**src/rtl/rs_pkg.sv**
```systemverilog
// -----------------------------------------------------------------------------
// rs_pkg
// Shared definitions for the multi-issue reservation station.
//   - default widths / sizes used as parameter defaults by rs_multi_issue
//   - rs_status_t: per-entry status flags (valid + operand-ready bits); the
//     width-dependent payload half of an entry is declared in the top module
//     because its field widths follow the module parameters
//   - lsb_index(): index of the lowest set bit, -1 when the vector is zero
//   - bus_lo(): low bit of slice k in a packed bus of w-bit lanes
// -----------------------------------------------------------------------------
package rs_pkg;

    localparam int RS_DEPTH     = 8;
    localparam int RS_TAG_W     = 5;
    localparam int RS_DATA_W    = 32;
    localparam int RS_CTRL_W    = 9;
    localparam int RS_NUM_CDB   = 4;
    localparam int RS_NUM_ISSUE = 2;

    // Widest vector lsb_index() can scan; callers zero-extend with a size cast.
    localparam int LSB_W = 64;

    typedef struct packed {
        logic valid;
        logic rdy1;
        logic rdy2;
    } rs_status_t;

    function automatic int lsb_index(input logic [LSB_W-1:0] vec);
        int idx;
        idx = -1;
        for (int i = LSB_W - 1; i >= 0; i--) begin
            if (vec[i]) idx = i;
        end
        return idx;
    endfunction

    function automatic int bus_lo(input int k, input int w);
        return k * w;
    endfunction

endpackage

```
**src/rtl/rs_age_select.sv**
```systemverilog
// -----------------------------------------------------------------------------
// rs_age_select
// Age matrix plus a NUM_ISSUE-deep oldest-ready picker.
// older[i][j] = 1 means entry j was inserted before entry i.
// Ports:
//   clk, rst          clock, asynchronous active-low reset
//   ins_en, ins_idx   an entry is being written this edge, and where
//   valid             entry valid vector (state at cycle start)
//   ready             entries eligible for issue this cycle
//   port_avail        per-port availability
//   grant             one-hot entry grant per port (all-zero = nothing)
// -----------------------------------------------------------------------------
module rs_age_select
    import rs_pkg::*;
#(
    parameter int DEPTH     = RS_DEPTH,
    parameter int NUM_ISSUE = RS_NUM_ISSUE,
    localparam int IDX_W    = $clog2(DEPTH)
) (
    input  logic                              clk,
    input  logic                              rst,
    input  logic                              ins_en,
    input  logic [IDX_W-1:0]                  ins_idx,
    input  logic [DEPTH-1:0]                  valid,
    input  logic [DEPTH-1:0]                  ready,
    input  logic [NUM_ISSUE-1:0]              port_avail,
    output logic [NUM_ISSUE-1:0][DEPTH-1:0]   grant
);

    logic [DEPTH-1:0] older [DEPTH];

    // A new entry is younger than every valid entry (its row) and older than
    // none (its column is cleared so stale bits from the slot's previous
    // occupant cannot make it look older than anybody).
    always_ff @(posedge clk or negedge rst) begin
        if (!rst) begin
            for (int i = 0; i < DEPTH; i++) older[i] <= '0;
        end else if (ins_en) begin
            for (int i = 0; i < DEPTH; i++) older[i][ins_idx] <= 1'b0;
            older[ins_idx] <= valid;
        end
    end

    logic [DEPTH-1:0] remaining;
    logic [DEPTH-1:0] oldest;
    int               pick;

    // Each port in ascending order takes the oldest of the still-unclaimed
    // ready entries; an unavailable port takes nothing and claims nothing.
    // NOTE: every variable driven here gets a default before any branch so no
    // path leaves one unassigned and a latch is never inferred.
    always_comb begin
        remaining = ready;
        oldest    = '0;
        pick      = -1;
        for (int p = 0; p < NUM_ISSUE; p++) begin
            grant[p] = '0;
            for (int i = 0; i < DEPTH; i++) begin
                oldest[i] = remaining[i] & ~|(older[i] & remaining);
            end
            pick = lsb_index(LSB_W'(oldest));
            if (port_avail[p] && pick >= 0) begin
                grant[p][pick]  = 1'b1;
                remaining[pick] = 1'b0;
            end
        end
    end

endmodule

```
**src/rtl/rs_multi_issue.sv**
```systemverilog
// -----------------------------------------------------------------------------
// rs_multi_issue
// Reservation station: DEPTH renamed entries, NUM_CDB result-bus snoop for
// operand wakeup (including the insert cycle), age-ordered selection of up to
// NUM_ISSUE ready entries per cycle into valid/ready issue registers.
// Optional build macro:
//   RS_WAKEUP_BYPASS_EN  selection also sees operands arriving on the CDB this
//                        cycle, with the CDB data routed straight to iss_op*.
// Ports:
//   clk, rst                      clock, asynchronous active-low reset
//   flush                         synchronous squash of entries and issue regs
//   in_valid / in_ready           insert handshake (in_ready = count < DEPTH)
//   in_src{1,2}_{rdy,tag,val}     source operand state at rename
//   in_dest, in_ctrl              destination tag and control word
//   cdb_valid/tag/data            packed result buses, lane k at [k*W +: W]
//   iss_valid / iss_ready         per-port issue handshake
//   iss_dest/op1/op2/ctrl         packed per-port issue payload
//   occupancy                     number of valid entries
// -----------------------------------------------------------------------------
module rs_multi_issue
    import rs_pkg::*;
#(
    parameter int DEPTH     = RS_DEPTH,
    parameter int TAG_W     = RS_TAG_W,
    parameter int DATA_W    = RS_DATA_W,
    parameter int CTRL_W    = RS_CTRL_W,
    parameter int NUM_CDB   = RS_NUM_CDB,
    parameter int NUM_ISSUE = RS_NUM_ISSUE,
    localparam int IDX_W    = $clog2(DEPTH),
    localparam int CNT_W    = $clog2(DEPTH) + 1
) (
    input  logic                          clk,
    input  logic                          rst,
    input  logic                          flush,
    input  logic                          in_valid,
    output logic                          in_ready,
    input  logic                          in_src1_rdy,
    input  logic                          in_src2_rdy,
    input  logic [TAG_W-1:0]              in_src1_tag,
    input  logic [TAG_W-1:0]              in_src2_tag,
    input  logic [DATA_W-1:0]             in_src1_val,
    input  logic [DATA_W-1:0]             in_src2_val,
    input  logic [TAG_W-1:0]              in_dest,
    input  logic [CTRL_W-1:0]             in_ctrl,
    input  logic [NUM_CDB-1:0]            cdb_valid,
    input  logic [NUM_CDB*TAG_W-1:0]      cdb_tag,
    input  logic [NUM_CDB*DATA_W-1:0]     cdb_data,
    output logic [NUM_ISSUE-1:0]          iss_valid,
    input  logic [NUM_ISSUE-1:0]          iss_ready,
    output logic [NUM_ISSUE*TAG_W-1:0]    iss_dest,
    output logic [NUM_ISSUE*DATA_W-1:0]   iss_op1,
    output logic [NUM_ISSUE*DATA_W-1:0]   iss_op2,
    output logic [NUM_ISSUE*CTRL_W-1:0]   iss_ctrl,
    output logic [CNT_W-1:0]              occupancy
);

    typedef struct packed {
        logic [TAG_W-1:0]  tag1;
        logic [TAG_W-1:0]  tag2;
        logic [DATA_W-1:0] val1;
        logic [DATA_W-1:0] val2;
        logic [TAG_W-1:0]  dest;
        logic [CTRL_W-1:0] ctrl;
    } payload_t;

    localparam logic [CNT_W-1:0] FULL = CNT_W'(DEPTH);
    localparam logic [CNT_W-1:0] ONE  = CNT_W'(1);

    rs_status_t st [DEPTH];
    payload_t   pl [DEPTH];

    // Returns {hit, data}: lowest-index valid CDB whose tag matches.
    function automatic logic [DATA_W:0] snoop(input logic [TAG_W-1:0] tag);
        logic [NUM_CDB-1:0] hit;
        int                 k;
        for (int b = 0; b < NUM_CDB; b++) begin
            hit[b] = cdb_valid[b] && (cdb_tag[bus_lo(b, TAG_W) +: TAG_W] == tag);
        end
        k = lsb_index(LSB_W'(hit));
        if (k < 0) return '0;
        return {1'b1, cdb_data[bus_lo(k, DATA_W) +: DATA_W]};
    endfunction

    // ---------------------------------------------------------------- wakeup
    logic [DEPTH-1:0]  valid_vec, wake1, wake2, sel_rdy;
    logic [DATA_W-1:0] w1_data [DEPTH];
    logic [DATA_W-1:0] w2_data [DEPTH];
    logic [DATA_W-1:0] op1_eff [DEPTH];
    logic [DATA_W-1:0] op2_eff [DEPTH];
    logic              ins1_hit, ins2_hit;
    logic [DATA_W-1:0] ins1_data, ins2_data;
    logic [DATA_W:0]   s;

    always_comb begin
        s = '0;
        for (int i = 0; i < DEPTH; i++) begin
            valid_vec[i] = st[i].valid;
            s            = snoop(pl[i].tag1);
            wake1[i]     = st[i].valid & ~st[i].rdy1 & s[DATA_W];
            w1_data[i]   = s[DATA_W-1:0];
            s            = snoop(pl[i].tag2);
            wake2[i]     = st[i].valid & ~st[i].rdy2 & s[DATA_W];
            w2_data[i]   = s[DATA_W-1:0];
`ifdef RS_WAKEUP_BYPASS_EN
            sel_rdy[i] = st[i].valid & (st[i].rdy1 | wake1[i]) & (st[i].rdy2 | wake2[i]);
            op1_eff[i] = st[i].rdy1 ? pl[i].val1 : w1_data[i];
            op2_eff[i] = st[i].rdy2 ? pl[i].val2 : w2_data[i];
`else
            sel_rdy[i] = st[i].valid & st[i].rdy1 & st[i].rdy2;
            op1_eff[i] = pl[i].val1;
            op2_eff[i] = pl[i].val2;
`endif
        end
        s         = snoop(in_src1_tag);
        ins1_hit  = s[DATA_W];
        ins1_data = s[DATA_W-1:0];
        s         = snoop(in_src2_tag);
        ins2_hit  = s[DATA_W];
        ins2_data = s[DATA_W-1:0];
    end

    // ---------------------------------------------------------------- insert
    logic             accept;
    logic [IDX_W-1:0] ins_idx;
    logic [DEPTH-1:0] ins_onehot;

    assign in_ready   = (occupancy != FULL);
    assign accept     = in_valid & in_ready & ~flush;
    // Free slots judged on start-of-cycle valid bits: a slot issuing this
    // cycle still reads as occupied, so it is reused one cycle later.
    assign ins_idx    = IDX_W'(lsb_index(LSB_W'(~valid_vec)));
    assign ins_onehot = accept ? (DEPTH'(1) << ins_idx) : '0;

    // ---------------------------------------------------------------- select
    logic [NUM_ISSUE-1:0]            port_avail;
    logic [NUM_ISSUE-1:0][DEPTH-1:0] grant;

    assign port_avail = ~iss_valid | iss_ready;

    rs_age_select #(
        .DEPTH     (DEPTH),
        .NUM_ISSUE (NUM_ISSUE)
    ) u_age_select (
        .clk        (clk),
        .rst        (rst),
        .ins_en     (accept),
        .ins_idx    (ins_idx),
        .valid      (valid_vec),
        .ready      (sel_rdy),
        .port_avail (port_avail),
        .grant      (grant)
    );

    logic [DEPTH-1:0]  issued;
    logic [CNT_W-1:0]  n_iss;
    logic [TAG_W-1:0]  nxt_dest [NUM_ISSUE];
    logic [DATA_W-1:0] nxt_op1  [NUM_ISSUE];
    logic [DATA_W-1:0] nxt_op2  [NUM_ISSUE];
    logic [CTRL_W-1:0] nxt_ctrl [NUM_ISSUE];
    int                g;

    // Unassigned ports get an all-zero payload, which is what an available
    // idle port must show.
    always_comb begin
        issued = '0;
        n_iss  = '0;
        g      = -1;
        for (int p = 0; p < NUM_ISSUE; p++) begin
            nxt_dest[p] = '0;
            nxt_op1[p]  = '0;
            nxt_op2[p]  = '0;
            nxt_ctrl[p] = '0;
            issued      = issued | grant[p];
            g           = lsb_index(LSB_W'(grant[p]));
            if (g >= 0) begin
                n_iss       = n_iss + ONE;
                nxt_dest[p] = pl[g].dest;
                nxt_op1[p]  = op1_eff[g];
                nxt_op2[p]  = op2_eff[g];
                nxt_ctrl[p] = pl[g].ctrl;
            end
        end
    end

    // ---------------------------------------------------------------- state
    // NOTE: sequential state uses non-blocking assignments only, so every
    // register samples the pre-edge values regardless of statement order.
    always_ff @(posedge clk or negedge rst) begin
        if (!rst) begin
            for (int i = 0; i < DEPTH; i++) st[i] <= '0;
        end else if (flush) begin
            for (int i = 0; i < DEPTH; i++) st[i].valid <= 1'b0;
        end else begin
            for (int i = 0; i < DEPTH; i++) begin
                if (issued[i]) begin
                    st[i].valid <= 1'b0;
                end else if (ins_onehot[i]) begin
                    st[i] <= '{valid: 1'b1,
                               rdy1:  in_src1_rdy | ins1_hit,
                               rdy2:  in_src2_rdy | ins2_hit};
                end else begin
                    if (wake1[i]) st[i].rdy1 <= 1'b1;
                    if (wake2[i]) st[i].rdy2 <= 1'b1;
                end
            end
        end
    end

    // NOTE: the payload array has no reset; nothing reads it while the
    // matching valid bit is clear, so resetting it would only cost area.
    always_ff @(posedge clk) begin
        for (int i = 0; i < DEPTH; i++) begin
            if (ins_onehot[i]) begin
                pl[i] <= '{tag1: in_src1_tag,
                           tag2: in_src2_tag,
                           val1: in_src1_rdy ? in_src1_val : ins1_data,
                           val2: in_src2_rdy ? in_src2_val : ins2_data,
                           dest: in_dest,
                           ctrl: in_ctrl};
            end else begin
                if (wake1[i]) pl[i].val1 <= w1_data[i];
                if (wake2[i]) pl[i].val2 <= w2_data[i];
            end
        end
    end

    always_ff @(posedge clk or negedge rst) begin
        if (!rst) begin
            occupancy <= '0;
        end else if (flush) begin
            occupancy <= '0;
        end else begin
            occupancy <= occupancy + (accept ? ONE : '0) - n_iss;
        end
    end

    // Issue registers: available ports load (or clear), stalled ports hold.
    always_ff @(posedge clk or negedge rst) begin
        if (!rst) begin
            iss_valid <= '0;
            iss_dest  <= '0;
            iss_op1   <= '0;
            iss_op2   <= '0;
            iss_ctrl  <= '0;
        end else if (flush) begin
            iss_valid <= '0;
            iss_dest  <= '0;
            iss_op1   <= '0;
            iss_op2   <= '0;
            iss_ctrl  <= '0;
        end else begin
            for (int p = 0; p < NUM_ISSUE; p++) begin
                if (port_avail[p]) begin
                    iss_valid[p]                         <= |grant[p];
                    iss_dest[bus_lo(p, TAG_W) +: TAG_W]  <= nxt_dest[p];
                    iss_op1[bus_lo(p, DATA_W) +: DATA_W] <= nxt_op1[p];
                    iss_op2[bus_lo(p, DATA_W) +: DATA_W] <= nxt_op2[p];
                    iss_ctrl[bus_lo(p, CTRL_W) +: CTRL_W] <= nxt_ctrl[p];
                end
            end
        end
    end

endmodule

```
**config.mk**
```make
export PLATFORM = asap7
export DESIGN_NAME = rs_multi_issue
export DESIGN_NICKNAME = d
export VERILOG_FILES = /design/src/rtl/rs_pkg.sv /design/src/rtl/rs_age_select.sv /design/src/rtl/rs_multi_issue.sv
export SDC_FILE = /design/constraint.sdc
export NUM_CORES = 2
export LEC_CHECK = 0
export ABC_CLOCK_PERIOD_IN_PS = 760
export BUFFER_PORTS_ARGS = -buffer_cell BUFx2_ASAP7_75t_R
export CORE_UTILIZATION = 60
export CORNER = TC
export CTS_BUF_LIST = BUFx8_ASAP7_75t_R
export DETAILED_ROUTE_END_ITERATION = 12
export HOLD_SLACK_MARGIN = 12.0
export PLACE_DENSITY = 0.84
export SYNTH_ARGS = -nofsm -noshare
export SYNTH_HDL_FRONTEND = slang
export SYNTH_SLANG_ARGS = --single-unit
```
**constraint.sdc**
```tcl
# times in ps, capacitances in fF
create_clock -name clk -period 760 [get_ports clk]
set_input_delay 76 -clock clk [delete_from_list [all_inputs] [get_ports clk]]
set_output_delay 76 -clock clk [all_outputs]
set_load 3 [all_outputs]
```
==> impl_results.md <==
* Status: finished, violations left
* Failing checks: max-capacitance violations, negative setup slack
* FF+latch count, synth at 954
* Total global routing overflow at 0
* LEAKAGE at 1040 nW
* Clk root buf: BUFx8
* Pin count of the biggest net entering global routing at 129
* Clock transition at path regs at 17 ps
* Top cells by area, synth: DFFHQNx1 (19%), AO21x1 (10%), DFFASRHQNx1 (8.6%), AO221x1 (8.4%), AND2x2 (7.3%)
* Post-synth top area cell: DFFHQNx1
* Reg2reg end: iss_op1[48]
* Yosys warns at 1
* Hold Crit Class: in2reg
* Max clock buf depth at 3
* CP Launch Type: register
* Main synth FF type: DFFHQNx1
* Fin. Hold Viols at 0
* DRC viols at 0
* Die height at 44.8 um
* Final setup fails at 11
* Initial Utilization at 60.2%
* First-pass GRT wire length at 58100 um
* Min Tclk post-route at 766 ps
* CP arrival at 854 ps
* Most frequent cells in the layout: AO21x1 (1290), AND2x2 (917), DFFHQNx1 (704), AO221x1 (634), INVx1 (605)
* IO Port Bufs at 410
* Post-DR wirelength/cell at 4.59 um
* Vias per inst at 11.3
* H-tree level count at 3
* Final period util at 101%
* Post-Syn Area at 0.00110 sq mm
* VDD IR max at 1.92 mV
* M4 routed WL at 10300 um
* Slew HR at 9.23%
* M3 WL at 18700 um
* Clock Skews at 11.7 ps
* FF-to-FF Start: st[9]
* Netlist cell types at 47
* Final #Nets at 9080
* Die area at 0.00201 sq mm
* Design area at 0.00113 sq mm
* Placed insts at 9033
* Drt pass-1 iters at 6
* Hold Path Cell Cnt at 3
* Critical Path RT at 848 ps
* Via Count at 106000
* Overall Global Routing Usage at 24.1%
* Slew Viols, Final at 0
* Clock sink total at 954
* Top cell type's share of synthesized area at 18.7%
* Ant diodes at 0
* CTS tree: built
* Fill cells at 8997
* Number of global-route vias before repair at 88000
* Hold path start: in_src1_val[16]
* Most common cell after layout, fill and taps aside: AO21x1
* Worst reg-to-reg setup slack at -6 ps
* Row count at 158
* Crit Path Class: reg2reg
* Synth Area per Inst at 0.124 sq um
* Fmax achieved at 1310 MHz
* 1st-iter DRT viols at 4967
* Final ANT Viol Nets at 0
* Total CTS buffers at 116
* Syn Inst Count at 8871
* Final design utilization at 61.9%
* HPWL after detailed placement at 26400 um
* Post-synthesis async set-or-reset flop share at 26.2%
* Post-route insts no fill at 9328
* Placed instance area at 0.00109 sq mm
* Layout cell share with drive strength beyond 1 at 36.6%
* Clk Latency, worst-skew pair at 112 ps
* Final worst setup slack at -5.82 ps
* Worst Hold Path EP: pl[0][62]
* Layout Area Growth over Synthesis at 2.69%
* Die W at 44.8 um
* # IOs at 411
* CP endpoint kind: register
* Max-cap violations at 1
* Worst Tran Pin Value at 290 ps
* Post-route M2 wirelength at 9430 um
* Core ar. at 0.00182 sq mm
* Worst r2r path cells at 16
* Sequential area share after synthesis at 27.3%
* WL final at 42800 um
* CP max FO at 43
* Placer Congestion at 0.678
* Pwr dens at 4490 mW/mm^2
per-stage QoR:
| step | setup TNS, ps | power (mW) | setup slack (ps) | hold WS (ps) |
|---|---|---|---|---|
| finish | -25.8 | 5.06 | -5.82 | 21.7 |
| global route | -29.4 | 5.12 | -4.79 | 15.4 |
| CTS | 0 | 4.96 | 1.95 | 12.2 |
| detailed placement | 0 | 3.75 | 6.03 | 57.9 |
| global placement | 0 | 3.72 | 22.4 | 56.8 |
| floorplan | 0 | 3.48 | 59.0 | 53.9 |
cells in the mapped netlist, types with 4 or more instances:
master       count
AO21x1        1291
BUFx2         1082
AND2x2         917
DFFHQNx1       704
AO221x1        635
OA211x2        574
INVx1          560
NOR2x1         460
NAND2x1        449
AO222x2        419
DFFASRHQNx1    250
OR3x1          195
XOR2x2         192
AND3x1         143
AOI211x1       135
OA21x2         103
AO22x1          92
AO32x1          80
XNOR2x2         80
AOI21x1         73
OAI22x1         73
OR4x1           64
AND4x1          61
OAI21x1         46
OR2x2           40
BUFx3           35
AOI22x1         26
AND5x1          21
OA222x2         16
BUFx6f          14
OA22x2           8
NOR3x1           6
BUFx4f           4
NAND3x1          4
critical path, cell delays in order, from the launching register on:
cell	delay, ps
DFFASRHQNx1	95
OR4x1	29
AND5x1	42
AND5x1	53
AO22x1	45
OAI21x1	32
AO21x2	45
OA222x2	34
AO22x1	38
OR5x1	62
OA21x2	44
AO21x2	36
BUFx6f	24
BUFx10	40
AND2x2	40
OAI22x1	14
AO221x1	27
logic make-up (layout without fill, tap and decap cells):
logic type | Yosys count | in the layout | share of synthesized area (%)
AND/OR/NAND/NOR | 2365 | 2365 | 19.1
buffers and inverters | 1696 | 1507 | 9.92
other | 1 | 250 | 0.00398
XOR/XNOR | 272 | 272 | 3.97
flip-flops | 954 | 954 | 27.3
AO/OA/AOI/OAI | 3581 | 3582 | 39.6
adder cells (fa/ha/maj) | 2 | 2 | 0.0305
state kept, by name, indices dropped and copies added (netlist names):
name	count
st	24
iss_valid	2
iss_dest	10
iss_ctrl	18
iss_op1	64
occupancy	4
iss_op2	64
pl	704
u_age_select.older	64
area by class of cell:
class | instances | area [sq um] | area share (%)
clock buffers | 143 | 25.0 | 2.22
clock inverters | 76 | 5.10 | 0.452
inverters | 560 | 24.5 | 2.17
multi-input cells | 6221 | 690 | 61.1
flip-flops and latches | 954 | 300 | 26.6
well taps | 396 | 11.5 | 1.02
tie cells | 250 | 10.9 | 0.969
repair buffers | 728 | 61.4 | 5.44
power breakdown:
group	switching (mW)	internal, mW	leakage [nW]
registers	0.231	1.71	193
logic	0.944	0.904	810
clock network	0.610	0.658	37.8
per-layer routing:
layer / share of wire, % / GRT usage, % / up-vias
M3: 44 / 46.5 / 15700
M4: 24 / 14.8 / 3972
M1: - / - / 32600
M7: 0.26 / 0.534 / -
M5: 8.1 / 10.5 / 666
M6: 1.9 / 0.592 / 81
M2: 22 / 46.9 / 52600
timing repair:
item | 4_1_cts | 5_1_grt
resized for setup | 0 | 5
endpoints found under the hold margin | 234 | 0
hold buffers | 57 | 0
setup buffers | 0 | 18
endpoints found under the setup margin | 0 | 76
worst max path at each step:
stage                       from      endpoint  slack [ps]
after floorplan           st[11]  occupancy[2]          59
after detailed placement  st[17]   iss_op2[56]           6
final                      st[9]   iss_op1[48]          -6
after CTS                 st[17]   iss_op2[56]           2
after global placement    st[17]   iss_op2[52]          22
after global routing      st[17]   iss_op2[51]          -5
Power figures use the tool's default switching activity.
